**src/rtl/multicycle_control.sv**
```systemverilog
// Multicycle control unit for the 8-bit RISC-V-subset datapath.
// Moore FSM: mux selects and ALU control decode from the current state.
// PCWrite in BEQ also follows Zero, ImmSrc follows OP, and Illegal follows OP in DECODE.
// The run/pause enable freezes the FSM and masks every architectural write strobe.
module multicycle_control (
  input  logic       clk,
  input  logic       rst,
  input  logic       en,
  input  logic [6:0] OP,
  input  logic [2:0] Funct3,
  input  logic       Funct7b5,
  input  logic       Zero,
  output logic       PCWrite,
  output logic       AdrSrc,
  output logic       IRWrite,
  output logic       MemWrite,
  output logic       RegWrite,
  output logic [1:0] ResultSrc,
  output logic [1:0] ALUSrcA,
  output logic [1:0] ALUSrcB,
  output logic [1:0] ImmSrc,
  output logic [2:0] ULAControl,
  output logic       Illegal,
  output logic [3:0] State
);

  localparam int unsigned STATE_W = 4;
  localparam int unsigned ALU_W   = 3;
  localparam int unsigned OP_W    = 7;

  localparam logic [ALU_W-1:0] ALU_ADD = 3'b000;
  localparam logic [ALU_W-1:0] ALU_SUB = 3'b001;
  localparam logic [ALU_W-1:0] ALU_AND = 3'b010;
  localparam logic [ALU_W-1:0] ALU_OR  = 3'b011;
  localparam logic [ALU_W-1:0] ALU_SLT = 3'b101;

  localparam logic [OP_W-1:0] OP_LW    = 7'b0000011;
  localparam logic [OP_W-1:0] OP_SW    = 7'b0100011;
  localparam logic [OP_W-1:0] OP_RTYPE = 7'b0110011;
  localparam logic [OP_W-1:0] OP_ITYPE = 7'b0010011;
  localparam logic [OP_W-1:0] OP_BEQ   = 7'b1100011;

  typedef enum logic [STATE_W-1:0] {
    S_FETCH    = 4'd0,
    S_DECODE   = 4'd1,
    S_MEMADR   = 4'd2,
    S_MEMREAD  = 4'd3,
    S_MEMWB    = 4'd4,
    S_MEMWRITE = 4'd5,
    S_EXECUTER = 4'd6,
    S_ALUWB    = 4'd7,
    S_EXECUTEI = 4'd8,
    S_BEQ      = 4'd9
  } state_t;

  state_t           r_state;
  logic             w_is_lw;
  logic             w_is_sw;
  logic             w_is_rtype;
  logic             w_is_itype;
  logic             w_is_beq;
  logic             w_legal;
  logic [ALU_W-1:0] w_alu_dec;
  logic             w_pc_write;
  logic             w_ir_write;
  logic             w_mem_write;
  logic             w_reg_write;

  // Opcode classification shared by the sequencer and the decoders.
  always_comb begin
    w_is_lw    = (OP == OP_LW);
    w_is_sw    = (OP == OP_SW);
    w_is_rtype = (OP == OP_RTYPE);
    w_is_itype = (OP == OP_ITYPE);
    w_is_beq   = (OP == OP_BEQ);
    w_legal    = w_is_lw | w_is_sw | w_is_rtype | w_is_itype | w_is_beq;
  end

  // State sequencer: reset wins over enable; a low enable holds the state.
  always_ff @(posedge clk) begin
    if (rst) begin
      r_state <= S_FETCH;
    end else if (en) begin
      case (r_state)
        S_FETCH:  r_state <= S_DECODE;
        S_DECODE: begin
          if (w_is_lw || w_is_sw) r_state <= S_MEMADR;
          else if (w_is_rtype)    r_state <= S_EXECUTER;
          else if (w_is_itype)    r_state <= S_EXECUTEI;
          else if (w_is_beq)      r_state <= S_BEQ;
          else                    r_state <= S_FETCH;
        end
        S_MEMADR:   r_state <= w_is_sw ? S_MEMWRITE : S_MEMREAD;
        S_MEMREAD:  r_state <= S_MEMWB;
        S_EXECUTER: r_state <= S_ALUWB;
        S_EXECUTEI: r_state <= S_ALUWB;
        // MEMWB, MEMWRITE, ALUWB, BEQ and unused codes all return to FETCH.
        default:    r_state <= S_FETCH;
      endcase
    end
  end

  // ALU operation for the execute states; addi never subtracts.
  always_comb begin
    w_alu_dec = ALU_ADD;
    case (Funct3)
      3'b000:  w_alu_dec = (w_is_rtype && Funct7b5) ? ALU_SUB : ALU_ADD;
      3'b010:  w_alu_dec = ALU_SLT;
      3'b110:  w_alu_dec = ALU_OR;
      3'b111:  w_alu_dec = ALU_AND;
      default: w_alu_dec = ALU_ADD;
    endcase
  end

  // Immediate format depends only on the opcode.
  always_comb begin
    ImmSrc = 2'b00;
    if (w_is_sw)       ImmSrc = 2'b01;
    else if (w_is_beq) ImmSrc = 2'b10;
  end

  // Per-state selects and unmasked write strobes.
  always_comb begin
    w_pc_write  = 1'b0;
    w_ir_write  = 1'b0;
    w_mem_write = 1'b0;
    w_reg_write = 1'b0;
    AdrSrc      = 1'b0;
    ResultSrc   = 2'b00;
    ALUSrcA     = 2'b00;
    ALUSrcB     = 2'b00;
    ULAControl  = ALU_ADD;
    case (r_state)
      S_FETCH: begin
        w_ir_write = 1'b1;
        w_pc_write = 1'b1;
        ALUSrcB    = 2'b10;
        ResultSrc  = 2'b10;
      end
      S_DECODE: begin
        ALUSrcA = 2'b01;
        ALUSrcB = 2'b01;
      end
      S_MEMADR: begin
        ALUSrcA = 2'b10;
        ALUSrcB = 2'b01;
      end
      S_MEMREAD: begin
        AdrSrc = 1'b1;
      end
      S_MEMWB: begin
        ResultSrc   = 2'b01;
        w_reg_write = 1'b1;
      end
      S_MEMWRITE: begin
        AdrSrc      = 1'b1;
        w_mem_write = 1'b1;
      end
      S_EXECUTER: begin
        ALUSrcA    = 2'b10;
        ALUSrcB    = 2'b00;
        ULAControl = w_alu_dec;
      end
      S_EXECUTEI: begin
        ALUSrcA    = 2'b10;
        ALUSrcB    = 2'b01;
        ULAControl = w_alu_dec;
      end
      S_ALUWB: begin
        w_reg_write = 1'b1;
      end
      S_BEQ: begin
        ALUSrcA    = 2'b10;
        ALUSrcB    = 2'b00;
        ULAControl = ALU_SUB;
        w_pc_write = Zero;
      end
      default: ;
    endcase
  end

  // Architectural writes only happen while stepping.
  always_comb begin
    PCWrite  = w_pc_write  & en;
    IRWrite  = w_ir_write  & en;
    MemWrite = w_mem_write & en;
    RegWrite = w_reg_write & en;
    Illegal  = en & (r_state == S_DECODE) & ~w_legal;
    State    = STATE_W'(r_state);
  end

endmodule
```
**config.mk**
```make
export PLATFORM = ihp-sg13g2
export DESIGN_NAME = multicycle_control
export DESIGN_NICKNAME = d
export VERILOG_FILES = /design/src/rtl/multicycle_control.sv
export SDC_FILE = /design/constraint.sdc
export NUM_CORES = 1
export LEC_CHECK = 0
export BUFFER_PORTS_ARGS = -buffer_cell sg13g2_buf_2
export CAP_MARGIN = 20
export CORE_AREA = 25 25 88 91
export CTS_BUF_LIST = sg13g2_buf_4 sg13g2_buf_8
export CTS_CLUSTER_DIAMETER = 150
export DETAILED_ROUTE_END_ITERATION = 10
export DIE_AREA = 0 0 113 116
export PLACE_DENSITY_LB_ADDON = 0.05
export SETUP_SLACK_MARGIN = 0.05
export SYNTH_ARGS = -nofsm -noshare
export SYNTH_HDL_FRONTEND = slang
export SYNTH_SLANG_ARGS = --single-unit
```
**constraint.sdc**
```tcl
create_clock -name clk -period 1.73 [get_ports clk]
set_input_delay 0.173 -clock clk [delete_from_list [all_inputs] [get_ports clk]]
set_output_delay 0.173 -clock clk [all_outputs]
set_load 0.005 [all_outputs]
```
Word-level counts from Yosys, hierarchy flattened
Index checks and enable logic that the tools add are counted.
{ "op_classes": {"add_sub_neg": 0, "shift": 0, "n_reduce_logical": 9, "n_lt_le_gt_ge": 0, "n_div": 0, "eq_ne": 17, "mux": 19, "bitwise": 11, "multipliers": 0} }
{ "op_table": {"columns": ["cell", "count"], "rows": [
  ["$pmux 4 s5", 1],
  ["$eq 4x3->1 const B", 4],
  ["$mux 4", 4],
  ["$eq 7x6->1 const B", 2],
  ["$pmux 2 s2", 3],
  ["$pmux 3 s4", 1],
  ["$eq 4x2->1 const B", 2],
  ["$eq 4x4->1 const B", 2],
  ["$eq 7x2->1 const B", 1],
  ["$eq 7x5->1 const B", 1],
  ["$eq 7x7->1 const B", 1],
  ["$and 1x1->1", 6],
  ["$eq 3x3->1 const B", 2],
  ["$pmux 3 s2", 1],
  ["$reduce_or 2->1", 3],
  ["$mux 1", 5],
  ["$eq 4x1->1 const B", 1],
  ["$logic_not 4->1", 1],
  ["$mux 2", 2],
  ["$or 1x1->1", 4],
  ["$reduce_or 4->1", 1],
  ["$eq 3x2->1 const B", 1],
  ["$logic_not 3->1", 1],
  ["$mux 3", 1],
  ["5 further kinds", 5]
]} }
{ "word_totals": {"register_bits": 4, "latchBits": 0, "inputBits": 15, "output_inout_bits": 21, "word_cells": 57, "mem_bits_ro": 0, "mem_bits_rw": 0, "memories": 0} }

Depth between registers and ports, before layout
Gate-level depths: netlist of run 1.
{ "depth": {"word_depth": 7, "mapped_depth": 5, "mapped_depth_nobuf": 4} }

Least setup slack after synthesis of run 1
Ideal clock, no wire load.
{ "synth_path": {"path_type": "flip-flop to output port", "from": "register r_state[2] (netlist: State[2])", "to": "output ULAControl[1]", "path_stages_with_launch": 6, "path_slack_ns": 0.851, "arrival_time_ns": 0.706, "path_buffers": 1, "required_ns": 1.557, "path_cell_list": "dfrbpq_1 -> buf_8 -> nor2b_1 -> a22oi_1 -> nor2_1 -> and3_1"} }
{ "synth_via": {"elab_chain_len": 3, "elab_cells_between_ends": 5, "classes_between": "eq/ne: 3; mux: 1; reduce/logical: 1"} }
{ "synth_lines": {"columns": ["element", "line", "rtl"], "rows": [
  ["start, declared", "56", "state_t r_state;"],
  ["start signal, assigned", "93", "S_MEMADR: r_state <= w_is_sw ? S_MEMWRITE : S_MEMREAD;"],
  ["$eq 4x4->1 / $eq 4x3->1 (equally long branches)", "133", "case (r_state)"],
  ["$reduce_or 2->1 (no line)", null, null],
  ["$pmux 3 s2 (*)", "133", null],
  ["end, declared", "22", "output logic [2:0] ULAControl,"]
]} }
Mark *: on every way between the ends. The rest lies on a longest branch, timed or not.

Worst setup path in the final report of run 1
Ends and elaborated chain as after synthesis.

==> results of run 1 <==
cells by family (layout without fill, tap and decap cells):
| group | Yosys count | in the layout | synth area share |
|---|---|---|---|
| buffers and inverters | 12 | 50 | 0.1150 |
| flip-flops | 4 | 4 | 0.1912 |
| AO/OA/AOI/OAI | 14 | 14 | 0.1575 |
| other | 1 | 4 | 0.007080 |
| AND/OR/NAND/NOR | 50 | 50 | 0.5009 |
| XOR/XNOR | 2 | 2 | 0.02832 |
final cells by class:
| class | count | area [µm²] |
|---|---|---|
| Clock buffer | 3 | 43.55 |
| Fill cell | 297 | 2644 |
| Inverter | 6 | 32.66 |
| Multi-Input combinational cell | 66 | 704.0 |
| Sequential cell | 4 | 196.0 |
| Tie cell | 4 | 29.03 |
| Timing Repair Buffer | 41 | 361.1 |
stage by stage:
stage	area [µm²]	hold slack (ps)	worst slack (ps)	std cells
6_report	1366	162.6	419.4	124
5_1_grt	1366	164.3	327.0	124
4_1_cts	1366	159.4	411.0	124
3_5_place_dp	1323	319.8	584.4	121
3_3_place_gp	1323	323.5	545.1	121
2_1_floorplan	1047	225.7	850.6	86
per-layer routing:
layer / share of wire / up-vias / global-route usage
Metal1: - / 379 / -
Metal2: 0.53 / 314 / 0.07947
Metal3: 0.47 / 2 / 0.05935
Metal4: 0.00064 / 0 / 0
Metal5: 0 / - / 0
worst max-delay path: cells and delay by family (launching register included):
| kind | cells | cell delay [ps] |
|---|---|---|
| buf+inv | 2 | 260 |
| simple gates | 3 | 370 |
| compound gates | 1 | 130 |
| flops | 1 | 230 |
layout by cell type (no fill, tap or decap), drive strengths merged, types with 2 or more instances in the layout:
master  instances
tiehi           4
or2             4
nor2b           2
and4            2
nand2b          4
o21ai           4
nor4            3
nor3            7
a221oi          6
a21oi           3
dfrbpq          4
buf            44
nor2           11
nand3b          3
inv             6
and3            3
nand2           6
nand4           2
worst min path at each step:
stage	to	slack (ps)
after floorplan	State[3]$_SDFFE_PP0P_	230
after global placement	State[3]$_SDFFE_PP0P_	320
after detailed placement	State[3]$_SDFFE_PP0P_	320
after CTS	State[3]$_SDFFE_PP0P_	160
after global routing	State[3]$_SDFFE_PP0P_	160
final	State[3]$_SDFFE_PP0P_	160
power groups by stage:
stage          combinational [mW]  sequential [mW]  clock, mW
2_1_floorplan              0.0548            0.135          0
3_3_place_gp               0.0917            0.138          0
3_5_place_dp               0.0909            0.138          0
4_1_cts                    0.0912            0.137     0.0895
5_1_grt                     0.103            0.137     0.0966
6_report                   0.0888            0.136     0.0860
==> impl_metrics.tcl, run 1 <==
set metrics [dict create \
    status "complete, no violations" \
    wl_per_cell_um 25.24 \
    final_nets 141 \
    worst_setup_path_end_kind "primary output" \
    metal4_length_um 2 \
    hold_class "in2reg" \
    vdd_drop_max_uv 3519 \
    rows 17 \
    dr.first_iter.drc_count 34 \
    hp-start "rst" \
    gp_congestion 0.5292 \
    syn_inst 83 \
    crit_start "State[2]$_SDFFE_PP0P_" \
    post_synth_num_cell_types 32 \
    avgSynthCellArea_um2 12.35 \
    finalHoldViolCount 0 \
    synth_warnings 1 \
    synth-seq-area-share 0.1912 \
    cts.repair.resized 0 \
    cts_inserted_buffers 3 \
    p_leak_nw 165.7 \
    max_slew_margin 0.9051 \
    drv_fanout 0 \
    finClkSkew_ps 0.1339 \
    power_density_mw_per_mm2 227.8 \
    worstRegToRegCells 5 \
    crit_arrival_ps 1140 \
    synth_commonest_cells "nor2_1, a221oi_1, inv_1" \
    critPathMostFrequentCell "nor2_1" \
    crit_end "ULAControl[1]" \
    p_clk_frac 0.276 \
    holdPathStages 2 \
    grt_max_degree 9 \
    power.switching_mw 0.07412 \
    synth_ff_type "dfrbpq_1" \
    ios 36 \
    ys_top_cells_by_area "dfrbpq_1, a221oi_1, nor2_1" \
    clock-sinks 4 \
    rr_startpoint "State[0]$_SDFFE_PP0P_" \
    num_tap_cells 0 \
    tightestPinTransition_ps 238.1 \
    cpPeakStageDelay_ps 230 \
    r2r_end "State[2]$_SDFFE_PP0P_" \
    die_w_um 113 \
    clk_pin_slew_ps 30 \
    core_area_mm2 0.004010 \
    crit_fanout 8 \
    fin_crit_sh 0.7576 \
    synth_top_area_frac 0.1912 \
    synth_top_area_cell "dfrbpq_1" \
    utilization 0.3407 \
    vias 695 \
    postCtsSetupBuffers 0 \
    start_util 0.2557 \
    dr.pass1.iters 3 \
    port_buffers 35 \
    htree_levels 1 \
    worstSetupPathType "reg2out" \
    largest_reg_flops 4 \
    cts-root-buf "buf_4" \
    setup_tns_ps 0 \
    wl_metal3_um 1464 \
    hpwl_um 2705 \
    cp.required_ps 1560 \
    wl_metal2_um 1663 \
    seqPwrFrac 0.438 \
    drv_cap 0 \
    antenna_left 0 \
    netlist_area_mm2 0.001025 \
    fmaxAchievable_ghz 0.7630 \
    rsz0062_at_grt "no" \
    clockBufferDepth 2 \
    total_power_mw 0.3112 \
    track_usage 0.03429 \
    synth_seq_cells 4 \
    die_y_um 116 \
    netSwitchingFraction 0.2382 \
    antenna_cells 0 \
    first_global_vias 772 \
    internal_power_mw 0.2369 \
    rrSetupSlack_ps 600 \
    cp_cell_sequence "buf_1 > nor2_1 > a22oi_1 > nor2_1 > and3_1 > buf_2" \
    slowest_stage "dfrbpq_1" \
    gr-total-overflow 0 \
    dieArea_mm2 0.01311 \
    syn2layout_area_growth_pct 33.27 \
    period_needed_ps 1311 \
    avgViaCountPerCell 5.605 \
    pwr-share-comb 0.285 \
    drt_wl_total_um 3130 \
    drc 0 \
    cts_tree "done" \
    cp-start-kind "register" \
    grt_pass1_wl_um 4989 \
    clock_latency_ps 150 \
    slew_viol_final 0 \
    drive_gt1_frac 0.3629 \
    cts_hold_buf 0 \
    antenna_found_initial 0 \
    finalSetupViolCount 0 \
    yosys.cell_count.top_type "nor2_1" \
]
Note: power is estimated with default switching activity, not from simulation.
==> run 2: changes to the inputs <==
Clock period 1.73 ns to 1.1 ns, I/O delays scaled along.
==> impl_metrics.tcl, run 2 (synthesis results as in run 1) <==
set metrics [dict create \
    antenna_found_initial 0 \
    cpPeakStageDelay_ps 230 \
    clock_latency_ps 150 \
    drv_fanout 0 \
    first_global_vias 777 \
    dp.cells 124 \
    fmaxAchievable_ghz 0.9922 \
    rows 17 \
    max_slew_margin 0.9239 \
    drt_wl_total_um 3313 \
    grt_pass1_wl_um 5126 \
    vias 721 \
    hold_slack_ps 91.80 \
    layout_common_cells "buf_2, nor2_1, buf_1" \
    cts_tree "done" \
    clock-sinks 4 \
    htree_levels 1 \
    slowest_stage "dfrbpq_2" \
    drv_cap 0 \
    dpl_cell_area_mm2 0.001350 \
    port_buffers 35 \
    cp-start-kind "register" \
    setup_tns_ps 0 \
    die_y_um 116 \
    gr-total-overflow 0 \
    antenna_cells 0 \
    worst_setup_path_end_kind "primary output" \
    start_util 0.2557 \
    power_density_mw_per_mm2 340.5 \
    p_leak_nw 159.8 \
    period_needed_ps 1008 \
    status "complete, no violations" \
    finClkSkew_ps 0.2259 \
    worstSetupPathType "reg2out" \
    multi_input_area_um2 738.5 \
    avgViaCountPerCell 5.381 \
    clockBufferDepth 2 \
    crit_fanout 8 \
    drive_gt1_frac 0.4701 \
    slew_viol_final 0 \
    finalSetupViolCount 0 \
    nFillCells 287 \
    final_nets 151 \
    grt_max_degree 9 \
    gp_congestion 0.5396 \
    cp.required_ps 990 \
    hpwl_um 2816 \
    track_usage 0.03585 \
    dieArea_mm2 0.01311 \
    dr.pass1.iters 3 \
    die_w_um 113 \
    layout_commonest_cell "buf_2" \
    instances_no_fill 134 \
    dp_slack_ps 43.23 \
    antenna_left 0 \
    dr.first_iter.drc_count 33 \
    utilization 0.3765 \
    core_area_mm2 0.004010 \
    hold_class "in2reg" \
    num_tap_cells 0 \
    ios 36 \
    cts_inserted_buffers 3 \
    tightestPinTransition_ps 190.7 \
    total_power_mw 0.5140 \
    setup_ws_ps 92.12 \
    largest_reg_flops 4 \
    rsz0062_at_grt "yes" \
    vdd_drop_max_uv 4019 \
    clk_pin_slew_ps 30 \
    finalInstanceArea_mm2 0.001510 \
    finalHoldViolCount 0 \
    cts_hold_buf 0 \
    cp_cell_sequence "nor2b_2 > a22oi_1 > nor2_1 > and3_1 > buf_2" \
    crit_arrival_ps 900 \
    fin_crit_sh 0.9163 \
    wl_per_cell_um 24.72 \
    syn2layout_area_growth_pct 47.26 \
    regArea_um2 203.2 \
    cts-root-buf "buf_4" \
    drc 0 \
]
## run 2: path summary, 6_finish.rpt
check / to / slack (ps) / cells past startpoint / from
max: ULAControl[2] / 90 / 5 / State[2]$_SDFFE_PP0P_
min: State[3]$_SDFFE_PP0P_ / 90 / 2 / rst
max reg2reg: State[2]$_SDFFE_PP0P_ / 140 / 5 / State[1]$_SDFFE_PP0P_
min reg2reg: State[3]$_SDFFE_PP0P_ / 420 / 3 / State[3]$_SDFFE_PP0P_
## run 2: final cells by class
class | count | share of cell area
clock buffer | 3 | 0.02885
inverter | 6 | 0.02284
multi-input combinational | 66 | 0.4892
sequential | 4 | 0.1346
tie | 4 | 0.01923
timing repair buffer | 51 | 0.3053
## run 2: worst max-delay path, delay by kind of cell, from the launching register on
kind | cells | cell delay (ps)
simple gates | 3 | 350
buf+inv | 1 | 80
compound gates | 1 | 90
flops | 1 | 230
## run 2: timing repair
item / 4_1_cts / 5_1_grt
gates resized for setup: 8 / 9
setup endpoints to repair: 9 / 9
gates cloned: 0 / 0
setup buffers: 4 / 3
pin swaps: 2 / 6
## run 2: power breakdown
part	switching [mW]	internal, mW
clock	0.0390	0.0989
combinational	0.0773	0.0806
sequential	0.00966	0.208
## run 2: metal layers
layer	global-route usage	routed length (µm)
Metal2	0.08931	1816
Metal3	0.05711	1481
Metal4	0	15
Metal5	0	0
==> run 3: changes to the inputs <==
Settings changed: BUFFER_PORTS_ARGS -buffer_cell sg13g2_buf_2 to -buffer_cell sg13g2_buf_1, PLACE_DENSITY_LB_ADDON 0.05 to 0.15.
==> impl_metrics.tcl, run 3 (synthesis results as in run 1) <==
set metrics [dict create \
    cts_tree "done" \
    clock-sinks 4 \
    period_needed_ps 1005 \
    drv_fanout 0 \
    largest_reg_flops 4 \
    finalHoldViolCount 0 \
    dieArea_mm2 0.01311 \
    syn2layout_area_growth_pct 44.96 \
    gp_congestion 0.5475 \
    drive_gt1_frac 0.2426 \
    layout_common_cells "buf_1, nor2_1, buf_2" \
    cp-start-kind "register" \
    metal4_length_um 17 \
    rr_startpoint "State[2]$_SDFFE_PP0P_" \
    antenna_found_initial 0 \
    dr.pass1.iters 4 \
    grt_max_degree 9 \
    cts-root-buf "buf_4" \
    hold_class "in2reg" \
    tightestPinTransition_ps 184.1 \
    hold_slack_ps 120.3 \
    layout_commonest_cell "buf_1" \
    hold_end "State[3]$_SDFFE_PP0P_" \
    drc 0 \
    htree_levels 1 \
    crit_arrival_ps 900 \
    core_area_mm2 0.004010 \
    antenna_left 0 \
    vdd_drop_max_uv 3027 \
    first_global_vias 786 \
    final_nets 153 \
    clk_pin_slew_ps 30 \
    die_w_um 113 \
    finClkSkew_ps 1.535 \
    cp.required_ps 990 \
    cts_inserted_buffers 3 \
    dpl_cell_area_mm2 0.001295 \
    status "complete, no violations" \
    cp_cell_sequence "nor2b_2 > a22oi_1 > nor2_1 > and3_1 > buf_2" \
    rows 17 \
    crit_fanout 8 \
    power_density_mw_per_mm2 342.4 \
    vias 752 \
    clockBufferDepth 2 \
    slew_viol_final 0 \
    fin_crit_sh 0.9139 \
    wl_metal3_um 1474 \
    num_tap_cells 0 \
    wl_per_cell_um 24.68 \
    hp-start "rst" \
    grt_pass1_wl_um 5155 \
    worstSetupPathType "reg2out" \
    clock_latency_ps 150 \
    worstRegToRegCells 6 \
    avgViaCountPerCell 5.529 \
    antenna_cells 0 \
    holdPathStages 2 \
    rsz0062_at_grt "yes" \
    port_buffers 35 \
    track_usage 0.03491 \
    cp_top_family "simple AND/OR/NAND/NOR gates" \
    cpPeakStageDelay_ps 230 \
    setup_tns_ps 0 \
    drt_wl_total_um 3357 \
    r2r_end "State[2]$_SDFFE_PP0P_" \
    start_util 0.2557 \
    nFillCells 298 \
    total_power_mw 0.5089 \
    drv_cap 0 \
    finalInstanceArea_mm2 0.001486 \
    wl_metal2_um 1865 \
    worst_setup_path_end_kind "primary output" \
    rrSetupSlack_ps 110 \
    slowest_stage "dfrbpq_2" \
    gr-total-overflow 0 \
    p_leak_nw 157.7 \
    ios 36 \
    fmaxAchievable_ghz 0.9947 \
    hpwl_um 2854 \
    die_y_um 116 \
    max_slew_margin 0.9266 \
    crit_buf_inv 1 \
    finalSetupViolCount 0 \
    dr.first_iter.drc_count 86 \
]
==> run 3: cell count changes in the layout (fill, tap and decap cells not counted) <==
cell	before	now
buf_4	3	4
buf_1	9	43
nor4_1	1	0
buf_2	41	8
nand2_2	1	2
nor4_2	2	3
nand2_1	5	4
==> run 3: power by group <==
group | internal [mW] | switching, mW
Sequential | 0.208 | 0.00940
Clock | 0.0989 | 0.0380
Combinational | 0.0736 | 0.0805
==> run 3: worst max-delay path by stage <==
stage,from,endpoint,slack [ps],depth (start not counted)
3_3_place_gp,State[1]$_SDFFE_PP0P_,State[2]$_SDFFE_PP0P_,70,5
6_report,State[2]$_SDFFE_PP0P_,ULAControl[2],90,5
2_1_floorplan,State[0]$_SDFFE_PP0P_,State[2]$_SDFFE_PP0P_,260,5
3_5_place_dp,State[1]$_SDFFE_PP0P_,State[2]$_SDFFE_PP0P_,60,5
5_1_grt,State[2]$_SDFFE_PP0P_,State[2]$_SDFFE_PP0P_,10,6
4_1_cts,State[2]$_SDFFE_PP0P_,ULAControl[0],70,6
==> run 3: layout make-up <==
class	instances	area [µm²]	area share
clock buffers	3	43.55	0.02930
flip-flops and latches	4	203.2	0.1368
multi-input cells	66	753.0	0.5067
inverters	6	34.47	0.02320
tie cells	4	29.03	0.01954
repair buffers	53	422.8	0.2845
==> run 3: per-stage QoR <==
step | worst slack (ps) | utilization | std cells
after detailed placement | 57.25 | 0.3231 | 125
after global placement | 68.37 | 0.3231 | 125
after floorplan | 260.1 | - | 86
after CTS | 68.44 | 0.3425 | 129
after global routing | 11.77 | 0.3706 | 136
final | 94.66 | 0.3706 | 136
==> run 3: what timing repair did <==
item,CTS,global route
hold buffers,0,0
gates resized for setup,8,15
setup endpoints to repair,9,11
hold endpoints to repair,0,0
pin swaps,1,11
setup buffers,1,7
==> run 3: metal layers <==
| metal | vias up | GRT usage | part of all wire |
|---|---|---|---|
| Metal5 | - | 0 | 0 |
| Metal4 | 0 | 0 | 0.0051 |
| Metal3 | 9 | 0.05543 | 0.44 |
| Metal2 | 342 | 0.08720 | 0.56 |
| Metal1 | 401 | - | - |
